## src/rtl/ntt_pkg.sv

```systemverilog
// Shared NTT constants, mode enum and modular-reduction helpers.
// Q = Q_K*2^Q_M+1; K-reduction maps C to Q_K*C mod Q.
package ntt_pkg;

  localparam int Q          = 3329;
  localparam int Q_K        = 13;
  localparam int Q_M        = 8;
  localparam int DATA_WIDTH = 12;

  // signed reduction intermediate width
  localparam int RED_W = 2*DATA_WIDTH+1;

  localparam int RED_STEPS_DEF = 2;

  typedef enum logic {
    MM_MONT  = 1'b0,
    MM_PLAIN = 1'b1
  } mo_mode_e;

  // R^2 mod Q with R = 2^(steps*Q_M)
  function automatic int mont_r2(input int steps);
    int r;
    r = 1;
    for (int i = 0; i < steps*Q_M; i++)
      r = (r*2) % Q;
    return (r*r) % Q;
  endfunction

  localparam int MONT_R2 = mont_r2(RED_STEPS_DEF);

  // One K-red step: Q_K*c0 - c1 == -C*2^-Q_M (mod Q).
  // Steps come in pairs so the sign cancels.
  function automatic logic signed [RED_W-1:0] kred(
    input logic signed [RED_W-1:0] c
  );
    logic signed [RED_W-1:0] k, lo, hi;
    k  = RED_W'(Q_K);
    lo = {{(RED_W-Q_M){1'b0}}, c[Q_M-1:0]};
    hi = c >>> Q_M;
    return k*lo - hi;
  endfunction

  // input lies in (-Q, 2Q) after two steps on in-range operands
  function automatic logic [DATA_WIDTH-1:0] canon(
    input logic signed [RED_W-1:0] r
  );
    logic signed [RED_W-1:0] q, v;
    q = RED_W'(Q);
    v = r;
    if (v < 0)
      v = v + q;
    else if (v >= q)
      v = v - q;
    return v[DATA_WIDTH-1:0];
  endfunction

endpackage

```

## src/rtl/mo_mul_array_pipe.sv

```systemverilog
// One lane, one pass: z = x*y*R^-1 mod Q, canonical.
// Ports: clk, en (stall-all advance), x, y in; z out. No reset.
module mont_red_pipe
  import ntt_pkg::*;
#(
  parameter int MUL_STAGES = 1,
  parameter int RED_STEPS  = 2
) (
  input  logic                  clk,
  input  logic                  en,
  input  logic [DATA_WIDTH-1:0] x,
  input  logic [DATA_WIDTH-1:0] y,
  output logic [DATA_WIDTH-1:0] z
);

  localparam int PW = 2*DATA_WIDTH;

  logic [PW-1:0]           prod [MUL_STAGES];
  logic signed [RED_W-1:0] red  [RED_STEPS];

  always_ff @(posedge clk) begin
    if (en) begin
      prod[0] <= PW'(x) * PW'(y);
      for (int i = 1; i < MUL_STAGES; i++)
        prod[i] <= prod[i-1];
      red[0] <= kred({1'b0, prod[MUL_STAGES-1]});
      for (int i = 1; i < RED_STEPS; i++)
        red[i] <= kred(red[i-1]);
      z <= canon(red[RED_STEPS-1]);
    end
  end

endmodule

```

## src/rtl/mo_mul_array.sv

```systemverilog
// LANES-wide pipelined modular multiplier, valid/ready, stall-all.
// Ports: clk, rst, in_* (valid/ready/mode/tag/a/b), out_* (valid/ready/tag/data).
module mo_mul_array
  import ntt_pkg::*;
#(
  parameter int LANES      = 2,
  parameter int TAG_W      = 8,
  parameter int MUL_STAGES = 1,
  parameter int RED_STEPS  = 2
) (
  input  logic                        clk,
  input  logic                        rst,
  input  logic                        in_valid,
  output logic                        in_ready,
  input  logic                        in_mode,
  input  logic [TAG_W-1:0]            in_tag,
  input  logic [LANES*DATA_WIDTH-1:0] in_a,
  input  logic [LANES*DATA_WIDTH-1:0] in_b,
  output logic                        out_valid,
  input  logic                        out_ready,
  output logic [TAG_W-1:0]            out_tag,
  output logic [LANES*DATA_WIDTH-1:0] out_data
);

  localparam int D   = MUL_STAGES + RED_STEPS + 1;
  localparam int LAT = 2*D;
  localparam int DW  = DATA_WIDTH;

  localparam logic [DW-1:0] R2 = DW'(mont_r2(RED_STEPS));

  logic             adv;
  logic [LAT-1:0]   vld;
  mo_mode_e         mode [LAT];
  logic [TAG_W-1:0] tag  [LAT];

  assign adv       = !out_valid | out_ready;
  assign in_ready  = adv;
  assign out_valid = vld[LAT-1];

  always_ff @(posedge clk) begin
    if (rst)
      vld <= '0;
    else if (adv)
      vld <= {vld[LAT-2:0], in_valid};
  end

  always_ff @(posedge clk) begin
    if (adv) begin
      mode[0] <= mo_mode_e'(in_mode);
      tag[0]  <= in_tag;
      for (int i = 1; i < LAT; i++) begin
        mode[i] <= mode[i-1];
        tag[i]  <= tag[i-1];
      end
    end
  end

  // gated by valid so reset and bubbles present zeros
  assign out_tag = out_valid ? tag[LAT-1] : '0;

  for (genvar g = 0; g < LANES; g++) begin : g_lane
    logic [DW-1:0] p1, p2;
    logic [DW-1:0] bp [D];

    mont_red_pipe #(
      .MUL_STAGES (MUL_STAGES),
      .RED_STEPS  (RED_STEPS)
    ) u_p1 (
      .clk (clk),
      .en  (adv),
      .x   (in_a[g*DW +: DW]),
      .y   (in_b[g*DW +: DW]),
      .z   (p1)
    );

    // second pass lifts a*b*R^-1 back to a*b
    mont_red_pipe #(
      .MUL_STAGES (MUL_STAGES),
      .RED_STEPS  (RED_STEPS)
    ) u_p2 (
      .clk (clk),
      .en  (adv),
      .x   (p1),
      .y   (R2),
      .z   (p2)
    );

    always_ff @(posedge clk) begin
      if (adv) begin
        bp[0] <= p1;
        for (int i = 1; i < D; i++)
          bp[i] <= bp[i-1];
      end
    end

    assign out_data[g*DW +: DW] =
      !out_valid                 ? '0 :
      (mode[LAT-1] == MM_PLAIN)  ? p2 :
                                   bp[D-1];
  end

endmodule
```

## config.mk

```make
export PLATFORM = ihp-sg13g2
export DESIGN_NAME = mo_mul_array
export DESIGN_NICKNAME = d
export VERILOG_FILES = /design/src/rtl/ntt_pkg.sv /design/src/rtl/mo_mul_array_pipe.sv /design/src/rtl/mo_mul_array.sv
export SDC_FILE = /design/constraint.sdc
export NUM_CORES = 2
export LEC_CHECK = 0
export BUFFER_PORTS_ARGS = -buffer_cell sg13g2_buf_4
export CAP_MARGIN = 10
export CORE_MARGIN = 20
export CORE_UTILIZATION = 55
export CTS_CLUSTER_SIZE = 4
export DETAILED_ROUTE_END_ITERATION = 7
export PLACE_DENSITY = 0.73
export RECOVER_POWER = 25
export REMOVE_ABC_BUFFERS = 1
export SLEW_MARGIN = 20
export SYNTH_ARGS = -nofsm -noshare
export SYNTH_HDL_FRONTEND = slang
export SYNTH_HIERARCHICAL = 1
export SYNTH_SLANG_ARGS = --single-unit
```

## constraint.sdc

```tcl
create_clock -name clk -period 5.1 [get_ports clk]
set_input_delay 0.255 -clock clk [delete_from_list [all_inputs] [get_ports clk]]
set_output_delay 0.255 -clock clk [all_outputs]
set_load 0.005 [all_outputs]
```

## ihp-sg13g2_excerpts/config.mk

```make
# Some lines of ihp-sg13g2/config.mk
# A value set with ?= is a default, which the design's own settings replace.
export DONT_USE_CELLS += \
sg13g2_lgcp_1 \
sg13g2_sighold \
sg13g2_slgcp_1 \
sg13g2_dfrbp_2
export IO_PLACER_V ?= Metal2
export IO_PLACER_H ?= Metal3
export MIN_ROUTING_LAYER    ?= Metal2
export MAX_ROUTING_LAYER    ?= Metal5
```

## ihp-sg13g2_excerpts/tech.lef

```lef
# Some lines of ihp-sg13g2/lef/sg13g2_tech.lef
LAYER Metal2
  TYPE ROUTING ;
  DIRECTION VERTICAL ;
  PITCH 0.48 ;
  WIDTH 0.20 ;
END Metal2
LAYER Metal3
  TYPE ROUTING ;
  DIRECTION HORIZONTAL ;
  PITCH 0.42 ;
  WIDTH 0.20 ;
END Metal3
LAYER Metal4
  TYPE ROUTING ;
  DIRECTION VERTICAL ;
  PITCH 0.48 ;
  WIDTH 0.20 ;
END Metal4
LAYER Metal5
  TYPE ROUTING ;
  DIRECTION HORIZONTAL ;
  PITCH 0.42 ;
  WIDTH 0.20 ;
END Metal5
# Some lines of ihp-sg13g2/lef/sg13g2_stdcell.lef
SITE CoreSite
  CLASS CORE ;
  SIZE 0.48 BY 3.78 ;
END CoreSite
```

## ihp-sg13g2_excerpts/setRC.tcl

```tcl
# Some lines of ihp-sg13g2/setRC.tcl
# kohm/um and pF/um, for estimates until the routed wires are extracted.
set_layer_rc -layer Metal2 -resistance 2.53519E-03 -capacitance 1.69121E-04
set_layer_rc -layer Metal3 -resistance 1.54329E-03 -capacitance 1.82832E-04
set_layer_rc -layer Metal4 -resistance 6.31424E-04 -capacitance 1.66454E-04
set_layer_rc -layer Metal5 -resistance 6.84051E-04 -capacitance 8.57431E-05
set_wire_rc -signal -resistance 2.07259E-03 -capacitance 1.73072E-04
set_wire_rc -clock -resistance 2.48603E-03 -capacitance 1.44812E-04
```

## ihp-sg13g2_excerpts/cells.lib

```liberty
/* Excerpt of the cell library that the flow read, with its values unchanged. Cells: for some kinds
   of gate, the type with the most instances after synthesis. Some cells of the worst setup path
   after layout are included. Delay tables are given for some arcs of that path. The other tables
   are samples, cut to their first index points. Everything else is left out. */
/* ihp-sg13g2/lib/sg13g2_stdcell_typ_1p20V_25C.lib */
library (sg13g2_stdcell_typ_1p20V_25C) {
  delay_model : table_lookup;
  capacitive_load_unit (1,pf);
  leakage_power_unit : "1pW";
  time_unit : "1ns";
  voltage_unit : "1V";
  nom_temperature : 25;
  nom_voltage : 1.2;
  operating_conditions (sg13g2_stdcell_typ_1p20V_25C) {
    process : 1;
    temperature : 25;
    voltage : 1.2;
  }
  power_lut_template (POWER_7x7ds1) {
    variable_1 : input_transition_time;
    variable_2 : total_output_net_capacitance;
  }
  lu_table_template (TIMING_DELAY_7x7ds1) {
    variable_1 : input_net_transition;
    variable_2 : total_output_net_capacitance;
  }
  cell (sg13g2_dfrbpq_1) {
    area : 48.9888;
    pin (Q) {
      direction : "output";
      function : "IQ";
      max_capacitance : 0.3;
      timing () {
        related_pin : "CLK";
        timing_sense : non_unate;
        timing_type : rising_edge;
        cell_rise (TIMING_DELAY_7x7ds1) {
          index_1 ("0.0186, 0.0966, 0.174, 0.3294, 0.6408, 1.263, 2.5074");
          index_2 ("0.001, 0.0234, 0.039, 0.0648, 0.108, 0.18, 0.3");
          values ( \
            "0.156312, 0.221556, 0.264872, 0.336742, 0.456284, 0.655461, 0.98727", \
            "0.193883, 0.259702, 0.303134, 0.374646, 0.494267, 0.693571, 1.02603", \
            "0.219552, 0.28525, 0.328671, 0.400172, 0.519756, 0.718981, 1.05283", \
            "0.258003, 0.323679, 0.367198, 0.438686, 0.558207, 0.75734, 1.0894", \
            "0.313349, 0.378983, 0.422406, 0.494019, 0.613563, 0.812697, 1.14462", \
            "0.389671, 0.455303, 0.498808, 0.570266, 0.689911, 0.889149, 1.22102", \
            "0.492522, 0.55849, 0.601935, 0.673454, 0.793027, 0.992345, 1.32417" \
          );
        }
      }
    }
    pin (CLK) {
      direction : "input";
      capacitance : 0.00276968;
      rise_capacitance : 0.00296935;
      fall_capacitance : 0.00253673;
    }
    pin (D) {
      direction : "input";
      capacitance : 0.00141962;
      rise_capacitance : 0.00140953;
      fall_capacitance : 0.00142972;
    }
    pin (RESET_B) {
      direction : "input";
      capacitance : 0.00508666;
      rise_capacitance : 0.00509659;
      fall_capacitance : 0.00507838;
    }
    ff (IQ,IQN) {
      clear : "RESET_B'";
      clocked_on : "CLK";
      next_state : "D";
    }
  }
  cell (sg13g2_nand2_1) {
    area : 7.2576;
    cell_leakage_power : 81.2456;
    pin (Y) {
      direction : "output";
      function : "!(A*B)";
      max_capacitance : 0.3;
      internal_power () {
        related_pin : "B";
        rise_power (POWER_7x7ds1) {
          index_1 ("0.0186, 0.0966, 0.174");
          index_2 ("0.001, 0.0234, 0.039");
          values ( \
            "0.00191815, 0.00206323, 0.00203896", \
            "0.00176814, 0.00192937, 0.00193448", \
            "0.00188254, 0.00186873, 0.00190522" \
          );
        }
      }
    }
    pin (A) {
      direction : "input";
      capacitance : 0.00288593;
      rise_capacitance : 0.00292764;
      fall_capacitance : 0.00284422;
    }
    pin (B) {
      direction : "input";
      capacitance : 0.00297812;
      rise_capacitance : 0.00309603;
      fall_capacitance : 0.0028602;
    }
  }
  cell (sg13g2_nor4_2) {
    area : 21.7728;
    pin (Y) {
      direction : "output";
      function : "!(A+B+C+D)";
      max_capacitance : 0.6;
      timing () {
        related_pin : "B";
        timing_sense : negative_unate;
        timing_type : combinational;
        cell_rise (TIMING_DELAY_7x7ds1) {
          index_1 ("0.0186, 0.0966, 0.174, 0.3294, 0.6408, 1.263, 2.5074");
          index_2 ("0.001, 0.0468, 0.078, 0.1296, 0.216, 0.36, 0.6");
          values ( \
            "0.106402, 0.381209, 0.565723, 0.870422, 1.38039, 2.23012, 3.64633", \
            "0.131772, 0.407908, 0.592791, 0.898184, 1.40872, 2.25888, 3.6756", \
            "0.148284, 0.429142, 0.614416, 0.91995, 1.43094, 2.28123, 3.69725", \
            "0.171035, 0.469407, 0.655678, 0.961455, 1.47611, 2.32276, 3.73989", \
            "0.198486, 0.541047, 0.735455, 1.04524, 1.55715, 2.40812, 3.82583", \
            "0.229612, 0.652975, 0.869757, 1.19948, 1.724, 2.5772, 3.99471", \
            "0.283305, 0.82364, 1.08197, 1.45514, 2.02385, 2.90841, 4.33699" \
          );
        }
      }
    }
    pin (A) {
      direction : "input";
      capacitance : 0.00575888;
      rise_capacitance : 0.00569235;
      fall_capacitance : 0.0058254;
    }
    pin (B) {
      direction : "input";
      capacitance : 0.00571716;
      rise_capacitance : 0.00569981;
      fall_capacitance : 0.0057345;
    }
    pin (C) {
      direction : "input";
      capacitance : 0.00567206;
      rise_capacitance : 0.00570015;
      fall_capacitance : 0.00564397;
    }
    pin (D) {
      direction : "input";
      capacitance : 0.00553397;
      rise_capacitance : 0.00571868;
      fall_capacitance : 0.00534926;
    }
  }
  cell (sg13g2_o21ai_1) {
    area : 9.072;
    cell_leakage_power : 126.64;
    pin (Y) {
      direction : "output";
      function : "!((A1+A2)*B1)";
      max_capacitance : 0.3;
      timing () {
        related_pin : "A2";
        timing_sense : negative_unate;
        timing_type : combinational;
        cell_fall (TIMING_DELAY_7x7ds1) {
          index_1 ("0.0186, 0.0966, 0.174, 0.3294, 0.6408, 1.263, 2.5074");
          index_2 ("0.001, 0.0234, 0.039, 0.0648, 0.108, 0.18, 0.3");
          values ( \
            "0.0393224, 0.133673, 0.19786, 0.304057, 0.481726, 0.777599, 1.27088", \
            "0.0625656, 0.168741, 0.233757, 0.340186, 0.518086, 0.81456, 1.30742", \
            "0.0752713, 0.197652, 0.26575, 0.373535, 0.551716, 0.848064, 1.34173", \
            "0.0903018, 0.244209, 0.320506, 0.435625, 0.617644, 0.914489, 1.40805", \
            "0.105905, 0.314431, 0.408094, 0.540585, 0.739224, 1.04678, 1.54334", \
            "0.119384, 0.412472, 0.536391, 0.703169, 0.938571, 1.28172, 1.80436", \
            "0.127418, 0.532428, 0.707497, 0.935265, 1.23622, 1.65535, 2.25106" \
          );
        }
      }
    }
    pin (A1) {
      direction : "input";
      capacitance : 0.00337155;
      rise_capacitance : 0.00346418;
      fall_capacitance : 0.00327892;
    }
    pin (A2) {
      direction : "input";
      capacitance : 0.0033406;
      rise_capacitance : 0.00352754;
      fall_capacitance : 0.00315366;
    }
    pin (B1) {
      direction : "input";
      capacitance : 0.00320963;
      rise_capacitance : 0.00329962;
      fall_capacitance : 0.00311964;
    }
  }
  cell (sg13g2_xnor2_1) {
    area : 14.5152;
    cell_leakage_power : 194.767;
    pin (Y) {
      direction : "output";
      function : "!(A^B)";
      max_capacitance : 0.3;
      internal_power () {
        related_pin : "B";
        rise_power (POWER_7x7ds1) {
          index_1 ("0.0186, 0.0966");
          index_2 ("0.001, 0.0234");
          values ( \
            "0.00795466, 0.0079216", \
            "0.00761747, 0.00777512" \
          );
        }
      }
    }
    pin (A) {
      direction : "input";
      capacitance : 0.00562179;
      rise_capacitance : 0.00565498;
      fall_capacitance : 0.0055886;
    }
    pin (B) {
      direction : "input";
      capacitance : 0.00508831;
      rise_capacitance : 0.00510961;
      fall_capacitance : 0.00506701;
    }
  }
}
```

# The excerpt's cells in the synthesized netlist

Cells by type:

| cell             | number | area of all instances (µm²) |
|---|---|---|
| xnor2_1          | 1,028  | 14,921.6 |
| nand2_1          | 996    | 7,228.6 |
| o21ai_1          | 668    | 6,060.1 |
| dfrbpq_1         | 460    | 22,534.8 |
| nor4_2           | 24     | 522.5 |
| other types (35) | 4,504  | 47,459.1 |
| all cells        | 7,680  | 98,726.8 |

# Slew, load and delay along the final worst setup path

Loads are pin plus wire capacitance. Wire resistance can move a delay away from a plain table lookup.

Kind: register to register
Launch clock arrival: 0.3794 ns

Arcs:

| cell     | pins     | edges        | wire delay to the input (ns) | slew at the input (ns) | fanout | load (pF) | cell delay (ns) | output arrival (ns) |
|---|---|---|---|---|---|---|---|---|
| dfrbpq_1 | CLK to Q | rise to rise | 0.0000                       | 0.0190                 | 2      | 0.0075    | 0.1753          | 0.5547 |
| buf_1    | A to X   | rise to rise | 0.0001                       | 0.0405                 | 8      | 0.0374    | 0.1633          | 0.7181 |
| buf_1    | A to X   | rise to rise | 0.0011                       | 0.1577                 | 8      | 0.0393    | 0.2105          | 0.9297 |
| or2_1    | A to X   | rise to rise | 0.0001                       | 0.1657                 | 2      | 0.0198    | 0.1711          | 1.1009 |
| o21ai_1  | B1 to Y  | rise to fall | 0.0005                       | 0.0894                 | 1      | 0.0044    | 0.0664          | 1.1678 |
| a22oi_1  | A2 to Y  | fall to rise | 0.0000                       | 0.0488                 | 3      | 0.0116    | 0.1358          | 1.3037 |
| nand2_1  | B to Y   | rise to fall | 0.0001                       | 0.1244                 | 1      | 0.0085    | 0.1021          | 1.4059 |
| xnor2_1  | A to Y   | fall to fall | 0.0001                       | 0.0807                 | 5      | 0.0238    | 0.1977          | 1.6038 |
| a221oi_1 | A2 to Y  | fall to rise | 0.0004                       | 0.1532                 | 2      | 0.0094    | 0.2402          | 1.8443 |
| o21ai_1  | A2 to Y  | rise to fall | 0.0002                       | 0.1830                 | 2      | 0.0086    | 0.1181          | 1.9625 |
| a22oi_1  | B2 to Y  | fall to rise | 0.0001                       | 0.0766                 | 7      | 0.0328    | 0.2617          | 2.2243 |
| a221oi_1 | B2 to Y  | rise to fall | 0.0003                       | 0.3032                 | 1      | 0.0078    | 0.1657          | 2.3903 |
| nor4_2   | A to Y   | fall to rise | 0.0001                       | 0.1156                 | 2      | 0.0083    | 0.1847          | 2.5750 |
| and3_1   | A to X   | rise to rise | 0.0001                       | 0.1326                 | 3      | 0.0167    | 0.1861          | 2.7612 |
| o21ai_1  | A2 to Y  | rise to fall | 0.0002                       | 0.0845                 | 3      | 0.0162    | 0.1299          | 2.8912 |
| nor4_2   | B to Y   | fall to rise | 0.0001                       | 0.1160                 | 1      | 0.0063    | 0.1680          | 3.0593 |
| nor4_2   | C to Y   | rise to fall | 0.0000                       | 0.1222                 | 3      | 0.0114    | 0.0793          | 3.1386 |
| and4_1   | A to X   | fall to fall | 0.0001                       | 0.0549                 | 1      | 0.0077    | 0.0974          | 3.2361 |
| nor4_2   | B to Y   | fall to rise | 0.0001                       | 0.0373                 | 3      | 0.0232    | 0.2453          | 3.4816 |
| a21oi_2  | A2 to Y  | rise to fall | 0.0004                       | 0.2439                 | 1      | 0.0071    | 0.1156          | 3.5976 |
| o21ai_1  | A1 to Y  | fall to rise | 0.0001                       | 0.0659                 | 3      | 0.0143    | 0.1788          | 3.7765 |
| xnor2_1  | B to Y   | rise to rise | 0.0001                       | 0.1714                 | 1      | 0.0042    | 0.1309          | 3.9075 |
| mux2_1   | A1 to X  | rise to rise | 0.0000                       | 0.0881                 | 1      | 0.0021    | 0.1071          | 4.0146 |

Arrival time: 4.0146 ns
Required time: 5.3748 ns
Path slack: 1.3602 ns

==> results.sh <==
export IMPL_outcome="finished, violations left"
export IMPL_violations="fanout limit"
export IMPL_io_buffers=94
export IMPL_grt_pass1_vias=46800
export IMPL_drv_fanout=1
export IMPL_avgSynthCellArea_um2=12.9
export IMPL_drt_pass1_iter_count=5
export IMPL_regArea_um2=22500
export IMPL_yosysSeqAreaShare=0.228
export IMPL_area_delta_synth_final_pct=7.28
export IMPL_cts_tree="built"
export IMPL_hp_class="input port to flip-flop"
export IMPL_critPathTopFamily="compound AO/OA/AOI/OAI gates"
export IMPL_fillers=9545
export IMPL_ys_top_cells_by_count="xnor2_1, nand2_1, o21ai_1, nor2_1, a21oi_1"
export IMPL_synth_xor_area_frac=0.186
export IMPL_crit_chain="buf_1 > buf_1 > or2_1 > o21ai_1 > a22oi_1 > nand2_1 > xnor2_1 > a221oi_1 > o21ai_1 > a22oi_1 > a221oi_1 > nor4_2 > and3_1 > o21ai_1 > nor4_2 > nor4_2 > and4_1 > nor4_2 > a21oi_2 > o21ai_1 > xnor2_1 > mux2_1"
export IMPL_diodes=0
export IMPL_crit_type="flip-flop to flip-flop"
export IMPL_clock_fmax_mhz=267
export IMPL_track_usage=0.0978
export IMPL_path_max_fanout=8
export IMPL_worst_pin_slew_ps=410
export IMPL_path_buf_inv=2
export IMPL_stdcell_count=8091
export IMPL_wl_um=167000
export IMPL_synth_comb_area_leader="simple AND/OR/NAND/NOR gates"
export IMPL_yosysWarnings=7
export IMPL_cp_required_ps=5370
export IMPL_fin_crit_sh=0.733
export IMPL_nWellTaps=0
export IMPL_clk_pin_slew_worst_paths_ps=20
export IMPL_synth_area_leaders="dfrbpq_1, xnor2_1, nand2_1"
export IMPL_fp_dieW_um=464
export IMPL_die_area_um2=215000
export IMPL_drtIter0Drc=2475
export IMPL_skew_ps=16.7
export IMPL_rows=111
export IMPL_yosys_area_top_type="dfrbpq_1"
export IMPL_antenna_found_initial=0
export IMPL_dp_cells=7905
export IMPL_critPathSlowestCell="a22oi_1"
export IMPL_viasPerCell=6.02
export IMPL_worstPathArrival_ps=4010
export IMPL_clock_sinks=460
export IMPL_ioPinCount=95
export IMPL_ys_types=40
export IMPL_netlist_area_um2=98700
export IMPL_clk_path_buf_depth=4
export IMPL_core_um2=178000
export IMPL_start_kind="flip-flop"
export IMPL_cts_made_buffers=164
export IMPL_synth_compound_area_frac=0.159
export IMPL_clock_latency_ps=390
export IMPL_drive_above_1_share=0.0403
export IMPL_gp_congestion=0.498
export IMPL_ys_ff_latch=460
export IMPL_htree_levels=5
export IMPL_ant_nets=0
export IMPL_finalCriticalPeriod_ps=3740
export IMPL_finalHoldViolCount=0
export IMPL_grt_pass1_wl_um=276000
export IMPL_gr_total_overflow=0
export IMPL_synth_mux_area_fraction=0.0645
export IMPL_drc=0
export IMPL_synthFlopType="dfrbpq_1"
export IMPL_multi_input_area_um2=66100
export IMPL_synth_top_area_frac=0.228
export IMPL_slowest_delay_ps=260
export IMPL_die_h_um=464
export IMPL_syn_instance_count=7680
export IMPL_initial_core_util=0.556
export IMPL_worstSetupEndpointType="flip-flop"
export IMPL_yosysMostFrequentCell="xnor2_1"
export IMPL_slew_headroom=0.837
export IMPL_synth_simple_gate_area_frac=0.260
export IMPL_setup_viol=0
export IMPL_rsz0062_at_grt="no"
export IMPL_wl_per_cell_um=20.7
export IMPL_finalMaxSlewViolations=0
export IMPL_max_cap_violations=0
export IMPL_root_buffer="buf_16"
export IMPL_dr_total_vias=48700
export IMPL_grt_max_degree=34
export IMPL_cts_setup_buffers=0
export IMPL_hpwl_um=130000
export IMPL_layout_nets=8141
-- worst paths after layout --
path	start	depth (start not counted)	to	slack, ps
hold / removal	in_b[12]	3	g_lane[1].u_p1/prod[0][0]$_DFFE_PP_	100
setup reg to reg	g_lane[1].u_p1/z[2]$_DFFE_PP_	22	g_lane[1].u_p2/prod[0][20]$_DFFE_PP_	1360
setup / recovery	g_lane[1].u_p1/z[2]$_DFFE_PP_	22	g_lane[1].u_p2/prod[0][20]$_DFFE_PP_	1360
hold reg to reg	vld[6]$_SDFFE_PP0P_	2	vld[7]$_SDFFE_PP0P_	290
-- layer usage --
metal | vias up | wire length, um | global-route usage | share of wire
Metal1 | 26100 | - | - | -
Metal2 | 21400 | 92600 | 0.253 | 0.55
Metal3 | 1145 | 68400 | 0.148 | 0.41
Metal4 | 4 | 6160 | 0.000828 | 0.037
Metal5 | - | 17 | 0 | 0.00010
-- final cells by class --
| type | instances | area share |
|---|---|---|
| Tie cell | 484 | 0.0332 |
| Clock buffer | 177 | 0.0758 |
| Timing Repair Buffer | 512 | 0.0423 |
| Sequential cell | 460 | 0.213 |
| Multi-Input combinational cell | 6229 | 0.624 |
| Inverter | 229 | 0.0118 |
-- worst min-delay path: stages --
cell and delay (ps):
buf_4 80, nand3_1 60, o21ai_1 50
-- stage by stage --
stage                util  hold WS (ps)  setup WS, ps  TNS [ps]  instance area (um2)
floorplan               -           261         -2180   -590830                93400
global route        0.596          9.63           995         0               106000
detailed placement  0.550           292          1130         0                97800
global placement    0.550           276          1290         0                97800
finish              0.596           104          1360         0               106000
CTS                 0.596          3.63          1400         0               106000
-- logic make-up (layout without fill, tap and decap cells) --
| group | count (synthesis) | count (layout) |
|---|---|---|
| XOR/XNOR | 1268 | 1268 |
| buffers and inverters | 985 | 918 |
| AND/OR/NAND/NOR | 3009 | 3009 |
| flip-flops | 460 | 460 |
| other | 6 | 484 |
| multiplexers | 351 | 351 |
| AO/OA/AOI/OAI | 1601 | 1601 |
-- registers in the layout, indices dropped and copies added (netlist names) --
| register | flops |
|---|---|
| vld | 8 |
| tag | 64 |
| g_lane.u_p2/z | 24 |
| mode | 8 |
| g_lane.u_p1/red | 70 |
| g_lane.u_p1/prod | 48 |
| g_lane.u_p2/prod | 48 |
| g_lane.u_p2/red | 70 |
| g_lane.bp | 96 |
| g_lane.u_p1/z | 24 |
-- layout by cell type (no fill, tap or decap), types with 152 or more instances in the layout --
| cell | count |
|---|---|
| buf_16 | 177 |
| a21oi_1 | 565 |
| tiehi | 470 |
| dfrbpq_1 | 460 |
| nor2b_1 | 172 |
| o21ai_1 | 668 |
| a21o_1 | 156 |
| xor2_1 | 240 |
| nor2_1 | 596 |
| nand2_1 | 996 |
| nor3_1 | 152 |
| xnor2_1 | 1028 |
| or2_1 | 164 |
| nand2b_1 | 205 |
| inv_1 | 225 |
| nand3_1 | 152 |
| mux2_1 | 351 |
| buf_1 | 408 |
| and2_1 | 208 |
-- what timing repair did --
item | in CTS | in global routing
hold buffers | 9 | 0
setup endpoints to repair | 0 | 0
resized for setup | 0 | 0
endpoints found under the hold margin | 9 | 0
Power is left out: the tool's default activity adds up to more than one toggle a clock period on the data nets, which glitch-free logic cannot reach.
